--- config.mk ---
export PLATFORM = asap7
export DESIGN_NAME = instr_fetch
export DESIGN_NICKNAME = d
export VERILOG_FILES = /design/src/rtl/mips_pkg.sv /design/src/rtl/instr_fetch.sv
export SDC_FILE = /design/constraint.sdc
export NUM_CORES = 1
export LEC_CHECK = 0
export BUFFER_PORTS_ARGS = -buffer_cell BUFx2_ASAP7_75t_R
export CAP_MARGIN = 20
export CORE_UTILIZATION = 35
export CORNER = TC
export DETAILED_ROUTE_END_ITERATION = 12
export PLACE_DENSITY_LB_ADDON = 0.15
export SYNTH_ARGS = -nofsm -noshare
export SYNTH_HDL_FRONTEND = slang
export SYNTH_SLANG_ARGS = --single-unit
--- constraint.sdc ---
# times in ps, capacitances in fF
create_clock -name clk -period 870 [get_ports clk]
set_input_delay 130.5 -clock clk [delete_from_list [all_inputs] [get_ports clk]]
set_output_delay 130.5 -clock clk [all_outputs]
set_load 2 [all_outputs]
--- src/rtl/mips_pkg.sv ---
// rtl/mips_pkg.sv - shared MIPS core constants and fetch-state type
package mips_pkg;

    localparam logic [5:0] OP_RTYPE = 6'b000000;
    localparam logic [5:0] OP_LW    = 6'b100011;
    localparam logic [5:0] OP_SW    = 6'b101011;
    localparam logic [5:0] OP_BEQ   = 6'b000100;
    localparam logic [5:0] OP_ADDI  = 6'b001000;

    localparam int PC_INC = 4;

    typedef enum logic [1:0] {
        ST_IDLE  = 2'd0,
        ST_FETCH = 2'd1,
        ST_WAIT  = 2'd2,
        ST_FULL  = 2'd3
    } fetch_state_e;

endpackage

--- src/rtl/instr_fetch.sv ---
// rtl/instr_fetch.sv - instruction fetch unit: PC, single-outstanding imem request, held instruction
module instr_fetch
    import mips_pkg::*;
#(
    parameter int                 ADDR_W   = 32,
    parameter logic [ADDR_W-1:0]  RESET_PC = '0
) (
    input  logic              clk,
    input  logic              rst,
    output logic              imem_req,
    output logic [ADDR_W-1:0] imem_addr,
    input  logic              imem_ready,
    input  logic              imem_rvalid,
    input  logic [31:0]       imem_rdata,
    output logic              instr_valid,
    input  logic              instr_ready,
    output logic [31:0]       instr,
    output logic [5:0]        opcode,
    output logic [ADDR_W-1:0] instr_pc,
    input  logic              branch_taken,
    input  logic [ADDR_W-1:0] branch_target
);

    localparam logic [ADDR_W-1:0] PC_STEP = ADDR_W'(PC_INC);

    fetch_state_e      state_q, state_d;
    logic [ADDR_W-1:0] pc_q, pc_d;
    logic [ADDR_W-1:0] ipc_q, ipc_d;
    logic [31:0]       instr_q, instr_d;
    logic              valid_q, valid_d;
    logic              drop_q, drop_d;
    logic              req_q, req_d;
    logic [ADDR_W-1:0] target;
    logic              unused_tgt_bits;

    assign target          = {branch_target[ADDR_W-1:2], 2'b00};
    assign unused_tgt_bits = ^branch_target[1:0];

    always_comb begin
        state_d = state_q;
        pc_d    = pc_q;
        ipc_d   = ipc_q;
        instr_d = instr_q;
        valid_d = valid_q;
        drop_d  = drop_q;
        if (branch_taken && state_q != ST_IDLE) begin
            // Redirect beats everything; an accepted or pending request becomes stale.
            pc_d    = target;
            valid_d = 1'b0;
            case (state_q)
                ST_FETCH: begin
                    if (imem_ready) begin
                        state_d = ST_WAIT;
                        drop_d  = 1'b1;
                    end
                end
                ST_WAIT: begin
                    if (imem_rvalid) begin
                        state_d = ST_FETCH;
                        drop_d  = 1'b0;
                    end else begin
                        drop_d  = 1'b1;
                    end
                end
                default: state_d = ST_FETCH;
            endcase
        end else begin
            case (state_q)
                ST_IDLE: state_d = ST_FETCH;
                ST_FETCH: begin
                    if (imem_ready) begin
                        state_d = ST_WAIT;
                        ipc_d   = pc_q;
                        pc_d    = pc_q + PC_STEP;
                    end
                end
                ST_WAIT: begin
                    if (imem_rvalid) begin
                        if (drop_q) begin
                            state_d = ST_FETCH;
                            drop_d  = 1'b0;
                        end else begin
                            state_d = ST_FULL;
                            instr_d = imem_rdata;
                            valid_d = 1'b1;
                        end
                    end
                end
                ST_FULL: begin
                    if (instr_ready) begin
                        state_d = ST_FETCH;
                        valid_d = 1'b0;
                    end
                end
                default: state_d = ST_IDLE;
            endcase
        end
        req_d = (state_d == ST_FETCH);
    end

    always_ff @(posedge clk or posedge rst) begin
        if (rst) begin
            state_q <= ST_IDLE;
            pc_q    <= RESET_PC;
            ipc_q   <= '0;
            instr_q <= '0;
            valid_q <= 1'b0;
            drop_q  <= 1'b0;
            req_q   <= 1'b0;
        end else begin
            state_q <= state_d;
            pc_q    <= pc_d;
            ipc_q   <= ipc_d;
            instr_q <= instr_d;
            valid_q <= valid_d;
            drop_q  <= drop_d;
            req_q   <= req_d;
        end
    end

    assign imem_req    = req_q;
    assign imem_addr   = pc_q;
    assign instr_valid = valid_q;
    assign instr       = instr_q;
    assign opcode      = instr_q[31:26];
    assign instr_pc    = ipc_q;

endmodule

==> summary.md, run 1 <==
| Metric | Value |
|---|---|
| Status | `finished clean` |
| Port Buf Inserts | `167` |
| DR vias/cell | `6.41` |
| Placed instance area | `88.8 µm²` |
| Slowest cell delay on critical path | `124 ps` |
| Post-Syn Instances | `512` |
| Number of post-CTS setup repair buffers | `0` |
| CTS H-tree lvls | `3` |
| Total negative setup slack | `0 ps` |
| RSZ-0062 raised after global routing | `false` |
| HP Class | `flip-flop to flip-flop` |
| Fin crit share | `0.595` |
| Fin util | `0.454` |
| Final WS setup | `352 ps` |
| Sinks on the clock net | `97` |
| Number of synthesis warnings | `1` |
| GRT overflow | `0` |
| Critical path capture point type | `flip-flop` |
| Total iterations of the first detailed-routing run | `4` |
| Crit-path max FO | `31` |
| Min Tclk post-route | `518 ps` |
| Core ar. | `200 µm²` |
| Row count | `52` |
| Final Instance Area | `90.8 µm²` |
| Slew headroom | `0.303` |
| Power consumption | `0.618 mW` |
| Slowest cell on crit path | `NOR2x1` |
| Die width | `16.3 µm` |
| Clk Latency, worst-skew pair | `66 ps` |
| Starting DRT DRC Count | `147` |
| Final hold violation count | `0` |
| Setup Crit Path Kind | `flip-flop to flip-flop` |
| Die area | `266 µm²` |
| Vias post-DR | `5543` |
| MaxCap Viol Count | `0` |
| Routed WL | `1770 µm` |
| Synthesized area per cell | `0.140 µm²` |
| Ant diodes | `0` |
| Adder-Cell Fraction of Synth Area | `0` |
| Cts bufs inserted | `9` |
| Most frequent cells in the layout | `BUFx2, INVx1, DFFASRHQNx1, TIEHIx1, OA21x2` |
| Max-slew violation count | `0` |
| Final setup viols | `0` |
| XOR/XNOR Fraction of Synth Area | `0.0136` |
| Clock slew at reported path FFs | `29 ps` |
| Clock buffer depth | `2` |
| Worst setup SP type | `flip-flop` |
| Fmax | `1930 MHz` |
| Routed len/inst | `2.05 µm` |
| Compound-Gate Fraction of Synth Area | `0.206` |
| Seq/Total Area, Yosys | `0.513` |
| Root Buffer | `BUFx4` |
| Worst EP required | `932 ps` |
| Initial Util | `0.358` |
| Commonest non-fill, non-tap cell in the layout | `BUFx2` |
| Dpl hpwl | `1270 µm` |
| Hold-fix buffers, CTS | `0` |
| Vias in the first global route | `5094` |
| R2r setup slk | `352 ps` |
| Total GRT Usage | `0.0796` |
| P_leak | `61.3 nW` |
| WP data arrival | `580 ps` |
| Post-Place Cells | `849` |
| Top Ports | `174` |
| Die height | `16.3 µm` |
| Distinct cells, synth | `27` |
| Share of cells above drive strength 1 | `0.378` |
| Layout area overhead | `26.6%` |
| Routed Antenna Nets | `0` |
| Register bit total from synthesis | `97` |
| Place WS | `309 ps` |
| Fin Hold WS | `56.7 ps` |
| Resize count post-CTS | `0` |
| Worst path cell trace | `INVx1 -> OR3x1 -> NOR2x1 -> BUFx3 -> AND2x2 -> AO32x1 -> AO21x1` |
| Measured slew at the worst slew-check pin | `223 ps` |
| Drt drc | `0` |
| Simple logic cell fraction of the synthesized area | `0.159` |
| Final std cells w/o fill | `865` |
| VDD IR max | `0.00140 V` |
| Final net count | `826` |
| Pin count of the biggest net entering global routing | `69` |
| GP Congestion | `0.535` |
| CTS tree | `built` |
| PwrDens | `6800 nW/µm²` |
| First-pass GRT wire length | `2700 µm` |
| Clock skew | `4.95 ps` |
| Largest family of logic cells by synthesized area | `compound AO/OA/AOI/OAI gates` |
| Mapped cell area | `71.7 µm²` |
## routing by layer
| metal | track usage | vias up | routed length, µm |
|---|---|---|---|
| M6 | 0 | 0 | 0 |
| M7 | 0 | - | 0 |
| M2 | 0.187 | 3035 | 689 |
| M3 | 0.147 | 382 | 795 |
| M1 | - | 2043 | - |
| M5 | 0.0249 | 0 | 79 |
| M4 | 0.0336 | 83 | 204 |
## final cells by class
type	count	area (µm²)
fillers	1120	109
flip-flops and latches	97	36.8
multi-input cells	265	27.2
repair buffers	170	12.4
inverters	112	4.93
tie cells	101	4.42
well taps	104	3.03
clock buffers	14	1.85
clock inverters	2	0.190
## synth_stat cells
| master | n | area share |
|---|---|---|
| XNOR2x2 | 5 | 0.011 |
| AND5x1 | 1 | 0.0016 |
| TIEHIx1 | 1 | 0.00061 |
| OA21x2 | 50 | 0.071 |
| INVx1 | 112 | 0.068 |
| AO22x1 | 4 | 0.0073 |
| NOR2x1 | 10 | 0.012 |
| XNOR2x1 | 1 | 0.0024 |
| AO221x1 | 12 | 0.024 |
| AO21x1 | 26 | 0.032 |
| OA211x2 | 10 | 0.016 |
| OR5x1 | 4 | 0.0065 |
| OAI21x1 | 2 | 0.0033 |
| AOI21x1 | 18 | 0.029 |
| AO32x1 | 2 | 0.0033 |
| AO222x2 | 8 | 0.020 |
| BUFx6f | 2 | 0.0041 |
| AND2x2 | 21 | 0.026 |
| DFFASRHQNx1 | 97 | 0.51 |
| OR4x1 | 7 | 0.010 |
| BUFx2 | 34 | 0.035 |
| TIELOx1 | 1 | 0.00061 |
| AND3x1 | 6 | 0.0073 |
| NOR3x1 | 1 | 0.0022 |
| OR3x1 | 35 | 0.043 |
| NAND2x1 | 35 | 0.043 |
| OR2x2 | 7 | 0.0085 |
## final timing paths
check                                  start            end  cells past startpoint
min in group asynchronous                rst       instr[4]                      2
max in group asynchronous                rst   instr_pc[23]                      3
worst max-delay path              state_q[1]  imem_addr[23]                      7
worst min-delay path            instr_pc[11]   instr_pc[11]                      1
worst max register to register    state_q[1]  imem_addr[23]                      7
worst min register to register  instr_pc[11]   instr_pc[11]                      1
## report_power, final
group / internal, mW / switching (mW)
Sequential: 0.210 / 0.0460
Combinational: 0.135 / 0.140
Clock: 0.0411 / 0.0452
## critical path: cells and delay by family (launching register included)
family / cells / cell delay [ps]
buffers and inverters: 2 / 103
AOI/OAI and AO/OA: 2 / 51
DFF: 1 / 79
and+or+nand+nor: 3 / 261
## state kept, by name (all words and copies together) (netlist names)
| register | cells |
|---|---|
| instr | 32 |
| imem_req | 1 |
| instr_valid | 1 |
| imem_addr | 30 |
| instr_pc | 30 |
| state_q | 2 |
| drop_q | 1 |
## cells by family after synthesis
family	count (synthesis)
buf+inv	148
compound gates	132
simple gates	127
flops	97
xor+xnor	6
other cells	2
No activity file was read; power rests on OpenSTA's default activity.
==> run 2, diff against run 1 <==
==> constraint.sdc (replaced) <==
# times in ps, capacitances in fF
create_clock -name clk -period 540 [get_ports clk]
set_input_delay 81 -clock clk [delete_from_list [all_inputs] [get_ports clk]]
set_output_delay 81 -clock clk [all_outputs]
set_load 2 [all_outputs]
==> run 2 against run 1 <==
- wire length decreased by 0.45%
- clock-buffer cell count fell by 2
- die area is the same
==> summary.md, run 2 (synthesis gave the netlist of run 1 again) <==
| Metric | Value |
|---|---|
| M2 wire length | `689 µm` |
| Layout area overhead | `26.9%` |
| GP Congestion | `0.539` |
| CTS tree | `built` |
| CP Capture Point | `imem_addr[21]` |
| Total iterations of the first detailed-routing run | `4` |
| Cts bufs inserted | `9` |
| WP data arrival | `488 ps` |
| CTS H-tree lvls | `3` |
| Resize count post-CTS | `0` |
| GRT overflow | `0` |
| Reg2Reg Capture Point | `imem_addr[21]` |
| Final std cells w/o fill | `868` |
| Vias in the first global route | `5174` |
| DR vias/cell | `6.46` |
| R2r setup slk | `113 ps` |
| Port Buf Inserts | `167` |
| Final hold violation count | `0` |
| M3 WL | `793 µm` |
| Core ar. | `200 µm²` |
| Share of cells above drive strength 1 | `0.381` |
| Max reg flops | `32` |
| Ant diodes | `0` |
| Pin count of the biggest net entering global routing | `67` |
| Place WS | `124 ps` |
| Min Tclk post-route | `427 ps` |
| Clock buffer depth | `2` |
| MaxCap Viol Count | `0` |
| Initial Util | `0.358` |
| Fmax | `2340 MHz` |
| Sinks on the clock net | `97` |
| Worst R2R Start | `imem_addr[2]` |
| Die area | `266 µm²` |
| Total length of routed M4 wires | `190 µm` |
| VDD IR max | `0.00207 V` |
| Die height | `16.3 µm` |
| Final net count | `829` |
| Post-Place Cells | `852` |
| Worst setup SP type | `flip-flop` |
| Fillers | `1094` |
| HP Class | `input port to flip-flop` |
| Routed WL | `1760 µm` |
| Vias post-DR | `5607` |
| Top Ports | `174` |
| Most frequent cells in the layout | `BUFx2, INVx1, DFFASRHQNx1, TIEHIx1, OA21x2` |
| Max-slew violation count | `0` |
| Routed Antenna Nets | `0` |
| Slew headroom | `0.293` |
| Clk Latency, worst-skew pair | `68 ps` |
| P_leak | `61.8 nW` |
| Clock skew | `5.79 ps` |
| Dpl hpwl | `1290 µm` |
| Fin Hold WS | `31.6 ps` |
| Status | `finished clean` |
| Number of post-CTS setup repair buffers | `0` |
| Clock slew at reported path FFs | `31 ps` |
| RSZ-0062 raised after global routing | `false` |
| Critical path capture point type | `flip-flop` |
| Total negative setup slack | `0 ps` |
| Final WS setup | `113 ps` |
| Row count | `52` |
| Die width | `16.3 µm` |
| Hold-fix buffers, CTS | `0` |
| Total GRT Usage | `0.0792` |
| Measured slew at the worst slew-check pin | `226 ps` |
| Root Buffer | `BUFx4` |
| Crit-path max FO | `11` |
| Final setup viols | `0` |
| Starting DRT DRC Count | `146` |
| Commonest non-fill, non-tap cell in the layout | `BUFx2` |
| Drt drc | `0` |
| Worst EP required | `601 ps` |
| Routed len/inst | `2.03 µm` |
| Worst Setup SP | `imem_addr[2]` |
| Fin crit share | `0.791` |
| First-pass GRT wire length | `2680 µm` |
| Setup Crit Path Kind | `flip-flop to flip-flop` |
| PwrDens | `10900 nW/µm²` |
| Reg2reg path depth | `6` |
## run 2: cell types whose count changed in the layout (fill, tap and decap cells not counted), sizes merged
cell | previous run | this run
INV | 114 | 116
BUF | 184 | 185
## run 2: worst max-delay path, cell delays in order, from the launching register on
cell and delay, ps:
DFFASRHQNx1 82, OR4x1 74, OR4x1 70, OR4x1 79, OR3x1 42, XNOR2x2 26
AO222x2 41
## run 2: area by class of cell
type | instances | area, µm² | share of cell area
flip-flops and latches | 97 | 36.8 | 0.404
clock inverters | 4 | 0.408 | 0.00449
tie cells | 101 | 4.42 | 0.0486
well taps | 104 | 3.03 | 0.0333
inverters | 112 | 4.93 | 0.0542
repair buffers | 173 | 12.8 | 0.140
clock buffers | 12 | 1.47 | 0.0162
multi-input cells | 265 | 27.2 | 0.299
## run 2: worst min path at each step
stage | slack, ps | cells past startpoint | endpoint | start
floorplan | 56 | 1 | instr_pc[19] | instr_pc[19]
global placement | 58 | 1 | instr_pc[15] | instr_pc[15]
detailed placement | 58 | 1 | instr_pc[6] | instr_pc[6]
CTS | 28 | 2 | instr[6] | imem_rdata[6]
global route | 25 | 2 | instr[21] | imem_rdata[21]
finish | 32 | 2 | instr[21] | imem_rdata[21]
## run 2: where the power goes
group	switching, mW	total, mW	internal, mW
Clock	0.0770	0.132	0.0549
Combinational	0.226	0.445	0.219
Sequential	0.0735	0.412	0.339
Total	0.377	0.989	0.612
## run 2: metrics by stage
stage               area [µm²]  total power [mW]  utilization
finish                    91.0             0.989        0.455
global route              91.0              1.03        0.455
CTS                       91.0             0.997        0.455
detailed placement        89.1             0.868        0.445
global placement          89.1             0.863        0.445
floorplan                 76.0             0.727            -
## run 2: routing by layer
| layer | part of all wire | track usage | vias up |
|---|---|---|---|
| M7 | 0 | 0 | - |
| M6 | 0 | 0 | 0 |
| M5 | 0.049 | 0.0292 | 0 |
| M4 | 0.11 | 0.0277 | 88 |
| M3 | 0.45 | 0.150 | 383 |
| M2 | 0.39 | 0.183 | 3086 |
| M1 | - | - | 2050 |
==> run 3, diff against run 2 <==
==> constraint.sdc (replaced) <==
# times in ps, capacitances in fF
create_clock -name clk -period 450 [get_ports clk]
set_input_delay 67.5 -clock clk [delete_from_list [all_inputs] [get_ports clk]]
set_output_delay 67.5 -clock clk [all_outputs]
set_load 2 [all_outputs]
==> run 3 against run 2 <==
- wire length fell by 0.28%
- critical path depth did not move
- critical endpoint unchanged
- die area did not move
- global-route usage rose by 0.052 points
- non-clock buffer count rose by 5
- worst hold slack got worse by 13 ps
- flip-flop and latch count did not move
- clock power rose by 16%
- highest routed layer unchanged
- setup slack got worse by 56 ps
- final cell count rose by 0.58%
- cell area rose by 0.46%
- clock-buffer cell count rose by 1
- largest cell class unchanged
==> summary.md, run 3 (synthesis gave the netlist of run 1 again) <==
| Metric | Value |
|---|---|
| Pin count of the biggest net entering global routing | `61` |
| MaxCap Viol Count | `0` |
| HP Start | `imem_rdata[21]` |
| Status | `finished clean` |
| Reg2Reg Capture Point | `imem_addr[21]` |
| Routed Antenna Nets | `0` |
| Clock slew at reported path FFs | `30 ps` |
| Starting DRT DRC Count | `129` |
| Die area | `266 µm²` |
| Sinks on the clock net | `97` |
| HP Class | `input port to flip-flop` |
| Most frequent cells in the layout | `BUFx2, INVx1, DFFASRHQNx1, TIEHIx1, OA21x2` |
| Worst setup SP type | `flip-flop` |
| Worst EP required | `510 ps` |
| First-pass GRT wire length | `2700 µm` |
| Reg2reg path depth | `6` |
| Family with the most delay on the worst path | `simple AND/OR/NAND/NOR gates` |
| GRT overflow | `0` |
| Slowest cell on crit path | `DFFASRHQNx1` |
| Commonest non-fill, non-tap cell in the layout | `BUFx2` |
| R2r setup slk | `57 ps` |
| Top Ports | `174` |
| Worst R2R Start | `imem_addr[2]` |
| Share of cells above drive strength 1 | `0.385` |
| CP Capture Point | `imem_addr[21]` |
| Die width | `16.3 µm` |
| Final Instance Area | `91.4 µm²` |
| Final setup viols | `0` |
| RSZ-0062 raised after global routing | `false` |
| Worst Setup SP | `imem_addr[2]` |
| Final std cells w/o fill | `873` |
| Core ar. | `200 µm²` |
| Total GRT Usage | `0.0798` |
| P_leak | `62.7 nW` |
| Hold-fix buffers, CTS | `0` |
| Row count | `52` |
| GP Congestion | `0.541` |
| Final net count | `834` |
| Slew headroom | `0.341` |
| Vias post-DR | `5627` |
| Number of post-CTS setup repair buffers | `0` |
| Final WS setup | `57.4 ps` |
| Stages on worst setup path | `6` |
| Total negative setup slack | `0 ps` |
| Max-slew violation count | `0` |
| Clk Latency, worst-skew pair | `66 ps` |
| Post-Place Cells | `857` |
| Crit-path max FO | `11` |
| Root Buffer | `BUFx4` |
| Measured slew at the worst slew-check pin | `211 ps` |
| Setup Crit Path Kind | `flip-flop to flip-flop` |
| WP data arrival | `452 ps` |
| Max reg flops | `32` |
| Dpl hpwl | `1300 µm` |
| Clock skew | `5.15 ps` |
| Cts bufs inserted | `9` |
| Place WS | `65.9 ps` |
| Fillers | `1090` |
| Placed instance area | `89.6 µm²` |
| Slowest cell delay on critical path | `83 ps` |
| Min Tclk post-route | `393 ps` |
| CTS H-tree lvls | `3` |
| Vias in the first global route | `5193` |
| Critical path capture point type | `flip-flop` |
| Ant diodes | `0` |
| Clock buffer depth | `2` |
| Resize count post-CTS | `0` |
| Routed WL | `1760 µm` |
| Layout area overhead | `27.4%` |
| Final hold violation count | `0` |
| Buf+Inv Stages, Crit Path | `0` |
| Die height | `16.3 µm` |
| CP most frequent cell | `OR4x1` |
| CTS tree | `built` |
| DR vias/cell | `6.45` |
| PwrDens | `12900 nW/µm²` |
| Fin crit share | `0.873` |
| Port Buf Inserts | `167` |
| Routed len/inst | `2.01 µm` |
| Initial Util | `0.358` |
| Drt drc | `0` |
| Fmax | `2550 MHz` |
| Total iterations of the first detailed-routing run | `3` |
| VDD IR max | `0.00217 V` |
| Worst path cell trace | `OR4x1 -> OR4x1 -> OR4x1 -> OR3x1 -> XNOR2x2 -> AO222x2` |
run 3: layout make-up:
type                       instances  area, µm²  area share
sequential                        97       36.8       0.402
multi-input combinational        265       27.2       0.297
timing repair buffer             178       13.3       0.145
inverter                         112       4.93      0.0539
tie                              101       4.42      0.0483
tap                              104       3.03      0.0332
clock buffer                      13       1.55      0.0169
clock inverter                     3      0.262     0.00287
run 3: layer usage:
metal | wire length (µm) | vias to the layer above | GRT usage
M1 | - | 2059 | -
M2 | 698 | 3129 | 0.184
M3 | 800 | 351 | 0.153
M4 | 181 | 88 | 0.0310
M5 | 76 | 0 | 0.0246
M6 | 0 | 0 | 0
M7 | 0 | - | 0
run 3: worst min-delay path by stage:
stage	endpoint	slack [ps]	cells past startpoint
after floorplan	instr_pc[19]	56	1
after global placement	instr_pc[20]	58	1
after detailed placement	instr_pc[15]	58	1
after CTS	instr[21]	15	2
after global routing	instr[21]	11	2
final	instr[21]	19	2
run 3: power breakdown:
part           switching, mW  internal, mW
Clock                 0.0867        0.0658
Sequential            0.0884         0.407
Combinational          0.271         0.264
Total                  0.446         0.736
run 3: per-stage QoR:
step,util,hold WS (ps),power (mW)
2_1_floorplan,-,56.0,0.873
3_3_place_gp,0.448,57.7,1.04
3_5_place_dp,0.448,58.0,1.04
4_1_cts,0.457,15.5,1.19
5_1_grt,0.457,11.2,1.23
6_report,0.457,19.0,1.18
